File: config.mk
export PLATFORM = asap7
export DESIGN_NAME = button_debouncer_flat
export DESIGN_NICKNAME = d
export VERILOG_FILES = /design/src/rtl/button_debouncer_if.sv /design/src/rtl/button_debouncer.sv /design/src/flat_wrapper.sv
export SDC_FILE = /design/constraint.sdc
export NUM_CORES = 1
export LEC_CHECK = 0
export ABC_AREA = 1
export BUFFER_PORTS_ARGS = -buffer_cell BUFx2_ASAP7_75t_R
export CORE_UTILIZATION = 55
export CORNER = TC
export CTS_CLUSTER_SIZE = 12
export DETAILED_ROUTE_END_ITERATION = 10
export MAX_ROUTING_LAYER = M5
export PLACE_DENSITY = 0.77
export SLEW_MARGIN = 20
export SYNTH_ARGS = -nofsm -noshare
export SYNTH_HDL_FRONTEND = slang
export SYNTH_SLANG_ARGS = --single-unit
export TNS_END_PERCENT = 20
File: constraint.sdc
# times in ps, capacitances in fF
create_clock -name clk -period 240 [get_ports clk]
set_input_delay 24 -clock clk [delete_from_list [all_inputs] [get_ports clk]]
set_output_delay 24 -clock clk [all_outputs]
set_load 5 [all_outputs]
File: src/rtl/button_debouncer_if.sv
// Button-side signal bundle: raw pin level in, debounced level and settling flag out.
interface button_debouncer_if;
    logic btn_in;
    logic level;
    logic settling;

    modport master (
        output btn_in,
        input  level,
        input  settling
    );

    modport slave (
        input  btn_in,
        output level,
        output settling
    );
endinterface

File: src/rtl/button_debouncer.sv
// Debounces an asynchronous bouncing button: two-flop synchronizer, four-state
// Moore FSM and a stability counter that must see a new level held long enough.
module button_debouncer #(
    parameter int unsigned STABLE_CYCLES = 1_000_000
) (
    input  logic                clk,
    input  logic                reset,
    button_debouncer_if.slave   bus
);
    localparam int unsigned CNT_W = $clog2(STABLE_CYCLES);
    localparam logic [CNT_W-1:0] CNT_LAST = CNT_W'(STABLE_CYCLES - 1);

    typedef enum logic [1:0] {
        LOW       = 2'b00,
        WAIT_HIGH = 2'b01,
        HIGH      = 2'b10,
        WAIT_LOW  = 2'b11
    } state_e;

    logic             sync1_q, sync1_d;
    logic             btn_s_q, btn_s_d;
    state_e           state_q, state_d;
    logic [CNT_W-1:0] cnt_q,   cnt_d;

    // Synchronizer path: only btn_s_q feeds the FSM.
    always_comb begin
        sync1_d = bus.btn_in;
        btn_s_d = sync1_q;
    end

    always_ff @(posedge clk) begin
        if (reset) begin
            sync1_q <= 1'b0;
            btn_s_q <= 1'b0;
            state_q <= LOW;
            cnt_q   <= '0;
        end else begin
            sync1_q <= sync1_d;
            btn_s_q <= btn_s_d;
            state_q <= state_d;
            cnt_q   <= cnt_d;
        end
    end

    // Next-state and counter: any disagreement while timing aborts back to the held level.
    always_comb begin
        state_d = state_q;
        cnt_d   = '0;
        unique case (state_q)
            LOW: begin
                if (btn_s_q) begin
                    state_d = WAIT_HIGH;
                end
            end
            WAIT_HIGH: begin
                if (!btn_s_q) begin
                    state_d = LOW;
                end else if (cnt_q == CNT_LAST) begin
                    state_d = HIGH;
                end else begin
                    cnt_d = cnt_q + CNT_W'(1);
                end
            end
            HIGH: begin
                if (!btn_s_q) begin
                    state_d = WAIT_LOW;
                end
            end
            WAIT_LOW: begin
                if (btn_s_q) begin
                    state_d = HIGH;
                end else if (cnt_q == CNT_LAST) begin
                    state_d = LOW;
                end else begin
                    cnt_d = cnt_q + CNT_W'(1);
                end
            end
            default: begin
                state_d = LOW;
            end
        endcase
    end

    // Outputs decode the state register only, so there is no path from btn_in.
    assign bus.level    = (state_q == HIGH) || (state_q == WAIT_LOW);
    assign bus.settling = (state_q == WAIT_HIGH) || (state_q == WAIT_LOW);

endmodule

File: src/flat_wrapper.sv
// flat-port wrapper written by rule: the top's interface ports become plain ports
module button_debouncer_flat 
#(
    parameter int unsigned STABLE_CYCLES = 1_000_000
)
  (clk, reset, bus_btn_in, bus_level, bus_settling);
  button_debouncer_if bus_i ();
  input  logic clk;
  input  logic reset;
  input wire logic [$bits(bus_i.btn_in)-1:0] bus_btn_in;
  output wire logic [$bits(bus_i.level)-1:0] bus_level;
  output wire logic [$bits(bus_i.settling)-1:0] bus_settling;
  assign bus_i.btn_in = bus_btn_in;
  assign bus_level = bus_i.level;
  assign bus_settling = bus_i.settling;
  button_debouncer #(.STABLE_CYCLES(STABLE_CYCLES)) u_core (.clk(clk), .reset(reset), .bus(bus_i));
endmodule
### After elaboration in Yosys (flattened, before gate mapping)

Cells that the tools add are included.

| word-level totals | value |
|---|---|
| register bits | 24 |
| bits in latches | 0 |
| memory bits (writable) | 0 |
| ROM bits | 0 |
| input bits | 3 |
| output and inout port bits | 2 |
| logic and storage cells | 28 |
| memories kept | 0 |

| operators by class | value |
|---|---|
| $add $sub $neg | 1 |
| multipliers | 0 |
| div/mod/pow operators | 0 |
| magnitude comparators | 0 |
| equal/unequal tests | 8 |
| shifts and indexed selects | 0 |
| mux-type cells | 11 |
| bitwise operators | 0 |
| reduce and logical (&&, ||, !) cells | 4 |

Operators by type and width:

| operator | count |
|---|---|
| 20-bit two-way mux | 3 |
| 20-bit one-hot mux with 2 select lines | 1 |
| 20-bit by 1-bit adder with 20-bit output, second input constant | 1 |
| 20-bit == test, second input constant | 1 |
| 2-bit two-way mux | 6 |
| 2-bit one-hot mux with 4 select lines | 1 |
| 2-bit == test, second input constant | 2 |
| 4-bit AND reduction | 1 |
| 3-bit by 1-bit != test with 1-bit output, second input constant | 1 |
| 3-bit != test, second input constant | 1 |
| 2-bit by 1-bit == test with 1-bit output, second input constant | 1 |
| 2-bit zero test | 1 |
| 1-bit logical OR | 2 |
| 2-bit by 1-bit != test with 1-bit output, second input constant | 1 |
| 2-bit != test, second input constant | 1 |

### Depth between registers and ports, before layout

Gate-level depths: netlist of the first run.

| logic depth | value |
|---|---|
| word-level depth | 4 |
| depth in mapped cells | 9 |

### Least setup slack after synthesis of the first run

Ideal clock, no wire load.

| timing | value |
|---|---|
| path type | register to register |
| from | reg u_core.cnt_q[6] |
| to | reg u_core.cnt_q[11] |
| library setup time | 20.2 ps |
| arrival time | 215.3 ps |
| required time | 219.8 ps |
| slack | 4.5 ps |
| cell stages (with the launch flop) | 8 |
| path buffers | 1 |
| clock period less this slack | 235.5 ps |
| path through | DFFHQNx1 INVx1 NOR2x1 NAND3x2 NOR2x2 AOI21x1 BUFx6f AND3x2 |

| between the ends | value |
|---|---|
| word-level cells in the longest chain between the ends | 4 |
| elaborated cells on any way between the ends | 6 |
| classes of those cells | add/sub (1); eq/ne (1); mux (4) |

RTL lines:

| what | RTL line | source |
|---|---|---|
| start, declared | button_debouncer.sv:23 | `logic [CNT_W-1:0] cnt_q, cnt_d;` |
| start signal, assigned | button_debouncer.sv:41 | `cnt_q <= cnt_d;` |
| 20-bit by 1-bit adder with 20-bit output / 20-bit == test (equally long branches) | - |  |
| 20-bit two-way mux (*) | button_debouncer.sv:58, button_debouncer.sv:72 |  |
| 20-bit two-way mux (on tied branches) | button_debouncer.sv:70, button_debouncer.sv:56 |  |
| 20-bit one-hot mux with 2 select lines (*) | button_debouncer.sv:49 | `unique case (state_q)` |

Mark *: on every way between the ends. The rest lies on a longest branch, timed or not.
A chain may end at the register's enable or synchronous reset.

### Final worst setup path of the first run

| timing | value |
|---|---|
| from | reg u_core.cnt_q[2] |
| to | reg u_core.cnt_q[11] |

The elaborated chain is that of the path after synthesis.

==> results of run 1 <==
-- power groups by stage --
stage	logic [W]	clock network (W)	registers, W
floorplan	0.00000371	0	0.000123
global placement	0.00000534	0	0.000123
detailed placement	0.00000539	0	0.000124
CTS	0.00000622	0.0000474	0.000118
global route	0.00000697	0.0000493	0.000118
finish	0.00000664	0.0000466	0.000118
-- state kept, by name (all words and copies together), names as in the netlist --
register and cells:
u_core.state_q 2, u_core.cnt_q 20, u_core.btn_s_d 1, u_core.btn_s_q 1
-- through the flow --
step	instance area, um^2	hold WS (ps)
global placement	24.0	40.9
finish	25.5	5.78
CTS	24.6	5.02
floorplan	20.9	19.5
detailed placement	24.0	41.1
global route	25.5	3.65
-- worst register-to-register path: stages (launching register included) --
cell and delay, ps:
DFFHQNx1 70, NOR2x1 29, AND3x4 37, AOI21x1 27
BUFx6f 32, AND3x2 34
-- worst max-delay path by stage --
stage	start	to	slack (ps)	cells past startpoint
6_report	u_core.cnt_q[2]	u_core.cnt_q[11]	1	5
5_1_grt	u_core.cnt_q[9]	u_core.cnt_q[10]	-7	9
4_1_cts	u_core.cnt_q[0]	u_core.cnt_q[13]	-0.3	7
3_5_place_dp	u_core.cnt_q[1]	u_core.cnt_q[13]	-0.5	7
3_3_place_gp	u_core.cnt_q[1]	u_core.cnt_q[13]	3	7
2_1_floorplan	u_core.cnt_q[6]	u_core.cnt_q[11]	4	7
-- Yosys cell counts, drive strengths merged --
library cell | count | area, um^2
NOR2 | 40 | 4.61
DFFHQN | 24 | 7.00
INV | 15 | 0.729
NAND2 | 14 | 1.75
NAND3 | 11 | 1.90
XOR2 | 10 | 1.60
AND3 | 9 | 0.962
AND2 | 7 | 0.612
AOI21 | 3 | 0.350
BUF | 2 | 0.292
OA21 | 2 | 0.204
OAI21 | 2 | 0.233
OR2 | 2 | 0.175
XNOR2 | 2 | 0.321
AND5 | 1 | 0.117
OR3 | 1 | 0.0875
-- metal layers --
layer	track usage, %	vias to the layer above	part of all wire (%)
M1	-	518	-
M2	12.8	643	42
M3	11.3	31	53
M4	1.24	8	3.4
M5	1.23	0	1.7
M6	-	0	0
M7	-	-	0
-- cells by family (layout without fill, tap and decap cells) --
group	Yosys count	after routing	synth area share (%)
compound gates	7	7	3.76
xor+xnor	12	12	9.19
buf+inv	17	53	4.87
flops	24	24	33.4
simple gates	85	85	48.7
-- repair_timing --
item,CTS,global route
endpoints found under the setup margin,7,16
pin swaps,2,6
resized for setup,0,3
hold buffers,3,0
setup buffers,1,7
endpoints found under the hold margin,2,0
-- area by class of cell --
class,count,area (um^2),share of cell area [%]
Clock buffer,3,0.219,0.856
Inverter,15,0.729,2.85
Multi-Input combinational cell,104,13.2,51.8
Sequential cell,24,7.00,27.4
Tap cell,44,1.28,5.02
Timing Repair Buffer,35,3.08,12.0
==> metrics.md, run 1 <==
| Metric | Value |
|---|---|
| Clk_skew | `4.69 ps` |
| Yosys cell types | `23` |
| Most frequent cells in the layout | `26 x BUFx3, 24 x DFFHQNx1, 21 x NOR2x1` |
| Worst path bufs/invs | `1` |
| Global Route Usage Sum | `7.15%` |
| Relative slew margins | `83.6%` |
| Power, Total | `0.000171 W` |
| Non-filler instance count after layout | `225` |
| Worst reg2reg startpoint | `u_core.cnt_q[2]` |
| VDD IR max | `2.80 mV` |
| Final Critical Period | `239 ps` |
| Switching part of the total | `22.1%` |
| DR WL/cell | `roughly 1.3 um` |
| Core ar. | `36.2 um^2` |
| Root Buffer | `BUFx2` |
| Synth Warn # | `1` |
| CP Launch Type | `flip-flop` |
| Grt ovf | `0` |
| ANT nets after route | `0` |
| NumNets Final | `186` |
| Share of post-route cells with drive strength above 1 | `55.8%` |
| Setup Crit Path Kind | `reg2reg` |
| Hold Fails Final Rpt | `0` |
| Synth Net Count | `148` |
| Clock power frac | `27.2%` |
| Reg-to-Reg End | `u_core.cnt_q[11]` |
| Slowest-stage cell, CP | `DFFHQNx1` |
| ANT cells | `0` |
| DIE WIDTH | `8.17 um` |
| Drt first pass iters | `4` |
| Setup ws final | `1.19 ps` |
| Hold Crit Depth | `3` |
| Area grow syn2layout | `22.0%` |
| Max_cap viols | `0` |
| Vias in the first global route | `1161` |
| F_max | `4190 MHz` |
| Largest net degree at the start of global routing | `13` |
| Status | `finished, final reports clean` |
| Total wire length | `about 290 um` |
| Initial Utilization | `57.8%` |
| Final setup violation count | `0` |
| Max Fanout on Critical Path | `8` |
| Register area share after synthesis | `33.4%` |
| Final Wtd Congestion | `0.543` |
| First-pass GRT wire length | `472 um` |
| Vias | `between 1000 and 1500` |
| Worst-path clk slew | `37 ps` |
| Fin crit share | `99.5%` |
| Most common cell after layout, fill and taps aside | `BUFx3` |
| Initial drt markers | `19` |
| Drt via density | `~5.3` |
| Post-layout util | `70.5%` |
| Combinational power share | `a little under 4%` |
| Hold Path Sink | `u_core.btn_s_d` |
| Total CTS buffers | `3` |
| Pwr dens | `6710 nW/um^2` |
| Critical Path AT | `277 ps` |
| Top-Level Pins | `5` |
| Seq pwr share | `68.9%` |
| Clk buf depth | `2` |
| Critical path cell sequence | `NOR2x1, AND3x4, AOI21x1, BUFx6f, AND3x2` |
| Flop2flop setup slack | `1 ps` |
| P_sw | `about 0.000038 W` |
| CP max stage delay | `70 ps` |
| Hold_sp | `bus_btn_in` |
| Critical Path RT | `278 ps` |
| Die area | `66.7 um^2` |
| Measured slew at the worst slew-check pin | `about 53 ps` |
| CP top delay family | `simple AND/OR/NAND/NOR gates` |
| Mean Syn Cell Area | `approximately 0.14 um^2` |
| DP Worst Slack | `-0.528 ps` |
| Placed instance count | `211` |
| Synthesized instance count | `145` |
| Clock Latency Late Sink | `just under 50 ps` |
| Port Buf Inserts | `4` |
| Sink Count | `24` |
| Slew Viols, Final | `0` |
| Setup TNS | `0 ps` |
| HPWL after DPL | `226 um` |
| Fill count | `169` |
| CTS tree | `built` |
| Number of remaining DRC errors | `0` |
| Row count | `22` |
| Leakage | `24.7 nW` |
| H-tree depth | `1` |
| M2 WL | `121 um` |
| RSZ-0062 raised after global routing | `true` |
| Hold Path Class | `in2reg` |
| Synthesized cell area | `20.9 um^2` |
| Synthesized flop and latch total | `24` |
| Worst Setup End Kind | `flip-flop` |
| Internal cell power | `about 0.00013 W` |
| M3 wire length | `154 um` |
| Cells on worst reg2reg path | `5` |
| DIE HEIGHT | `8.17 um` |
| M4 routed WL | `10 um` |
No activity file was read; power rests on OpenSTA's default activity.
==> run 2, diff against run 1 <==
Settings changed: CORE_UTILIZATION 55 to 40, PLACE_DENSITY 0.77 to 0.6.
==> run 2 against run 1 <==
- clock power increased by 10%
- combinational power down 1%
- setup slack got worse by 1.1 ps
- final area increased by 1.5%
- largest power group unchanged
==> metrics.md, run 2 (same netlist as run 1, synthesis figures left out) <==
| Metric | Value |
|---|---|
| Global Route Usage Sum | `6.24% (-0.91 points)` |
| Worst Setup End Kind | `flip-flop` |
| Status | `finished, final reports clean` |
| Number of remaining DRC errors | `0 (unchanged)` |
| Largest net degree at the start of global routing | `15 (+2)` |
| Hold_sp | `bus_btn_in` |
| DIE WIDTH | `9.23 um (+13%)` |
| Core ar. | `50.4 um^2 (+39%)` |
| Root Buffer | `BUFx2` |
| Port Buf Inserts | `4 (unchanged)` |
| DP Worst Slack | `-0.192 ps (+0.337 ps)` |
| Total CTS buffers | `3 (unchanged)` |
| Share of post-route cells with drive strength above 1 | `56.6% (+0.79 points)` |
| Initial drt markers | `22 (+3)` |
| Vias | `1200 (unchanged)` |
| Clock Latency Late Sink | `50 ps (+2 ps)` |
| Max Fanout on Critical Path | `8 (unchanged)` |
| M2 WL | `128 um (+5.8%)` |
| CP Launch Type | `flip-flop` |
| ANT nets after route | `0 (unchanged)` |
| Measured slew at the worst slew-check pin | `52.0 ps (-0.637 ps)` |
| ANT cells | `0 (unchanged)` |
| H-tree depth | `1 (unchanged)` |
| Final Wtd Congestion | `0.558 (+2.7%)` |
| Max_cap viols | `0 (unchanged)` |
| Top reg by flops | `u_core.cnt_q` |
| Regs by FF count | `u_core.cnt_q (20), u_core.state_q (2)` |
| First-pass GRT wire length | `521 um (+10%)` |
| Worst reg2reg startpoint | `u_core.cnt_q[2]` |
| Largest register FFs | `20 (unchanged)` |
| Final instance area | `25.9 um^2 (+1.5%)` |
| CP max stage delay | `72 ps (+2 ps)` |
| Most common cell after layout, fill and taps aside | `BUFx3` |
| F_max | `4170 MHz (-0.48%)` |
| Top-Level Pins | `5 (unchanged)` |
| Worst-path clk slew | `43 ps (+6 ps)` |
| Leakage | `25.0 nW (+1.1%)` |
| Final Critical Period | `240 ps (+1.14 ps)` |
| Drt via density | `5.13 (-3.8%)` |
| Slew Viols, Final | `0 (unchanged)` |
| Setup crit start | `u_core.cnt_q[2]` |
| Critical Path AT | `283 ps (+7 ps)` |
| Fill count | `267 (+58%)` |
| M4 routed WL | `10 um (unchanged)` |
| DIE HEIGHT | `9.23 um (+13%)` |
| Initial Utilization | `41.5% (-16 points)` |
| Die area | `85.3 um^2 (+28%)` |
| Area grow syn2layout | `23.8%` |
| Total wire length | `301 um (+3.4%)` |
| HPWL after DPL | `248 um (+9.6%)` |
| Clk buf depth | `2 (unchanged)` |
| Critical Path RT | `283 ps (+6 ps)` |
| NumNets Final | `186 (unchanged)` |
| Cells on worst reg2reg path | `5 (unchanged)` |
| CTS tree | `built` |
| Setup ws final | `0.0435 ps (-1.14 ps)` |
| VDD IR max | `2.05 mV (-27%)` |
| Hold Path Class | `in2reg` |
| Pwr dens | `6780 nW/um^2 (+1.2%)` |
| Slowest-stage cell, CP | `DFFHQNx1` |
| Hold Crit Depth | `3 (unchanged)` |
| Hold Fails Final Rpt | `0 (unchanged)` |
| Clk_skew | `5.93 ps (+1.24 ps)` |
| Sink Count | `24 (unchanged)` |
| Vias in the first global route | `1206 (+3.9%)` |
| Critical path cell sequence | `NOR2x1, AND3x4, AOI21x1, BUFx6f, AND3x2` |
| Relative slew margins | `83.8% (+0.20 points)` |
| Row count | `26 (+18%)` |
| Setup Crit Path Kind | `reg2reg` |
| Final setup violation count | `0 (unchanged)` |
| RSZ-0062 raised after global routing | `true` |
| Grt ovf | `0 (unchanged)` |
| Fin crit share | `100% (+0.48 points)` |
| M3 wire length | `150 um (-2.6%)` |
| Dpl cell area | `24.3 um^2 (+1.3%)` |
| Most frequent cells in the layout | `25 x BUFx3, 24 x DFFHQNx1, 21 x NOR2x1` |
| Drt first pass iters | `4 (unchanged)` |
| DR WL/cell | `1.29 um (-0.54%)` |
==> run 2: path summary, 6_finish.rpt <==
path,slack (ps),endpoint
hold / removal,5,u_core.btn_s_d
hold reg to reg,46,u_core.btn_s_q
setup reg to reg,0.04,u_core.cnt_q[12]
setup / recovery,0.04,u_core.cnt_q[12]
==> run 2: cell type report <==
class | count | area (um^2) | area share, %
multi-input cells | 104 | 13.3 | 51.1
flip-flops and latches | 24 | 7.00 | 27.0
repair buffers | 35 | 3.13 | 12.1
well taps | 52 | 1.52 | 5.85
inverters | 15 | 0.729 | 2.81
clock buffers | 3 | 0.219 | 0.844
clock inverters | 1 | 0.0729 | 0.281
==> run 2: per-stage QoR <==
stage	utilization, %	std cells	TNS, ps	hold WS (ps)	total power, W
final	51.4	234	0	4.51	0.000176
after global routing	51.4	234	-40.2	2.62	0.000181
after CTS	50.1	230	-1.41	3.43	0.000178
after detailed placement	48.3	220	-0.192	41.9	0.000129
after global placement	48.3	220	0	41.2	0.000129
after floorplan	-	145	0	19.5	0.000127
==> run 2: repair_timing <==
item | CTS | global route
gates resized for setup | 0 | 4
hold endpoints to repair | 2 | 0
setup buffers | 3 | 4
hold buffers | 3 | 0
setup endpoints to repair | 8 | 10
pin swaps | 1 | 3
==> run 2: critical path, delay by kind of cell (launching register included) <==
kind                   cells  cell delay, ps
and+or+nand+nor            3              97
DFF                        1              72
buffers and inverters      1              32
AOI/OAI and AO/OA          1              29
==> run 2: per-layer routing <==
layer	share of wire (%)	up-vias	global-route usage [%]
M4	3.3	5	0.571
M6	0	0	-
M7	0	-	-
M5	3.7	0	2.19
M3	50	29	9.46
M2	43	647	11.0
M1	-	519	-
==> run 2: power breakdown <==
part / internal (W) / switching [W]
registers: 0.000118 / 0.000000386
clock network: 0.0000148 / 0.0000365
logic: 0.00000257 / 0.00000396
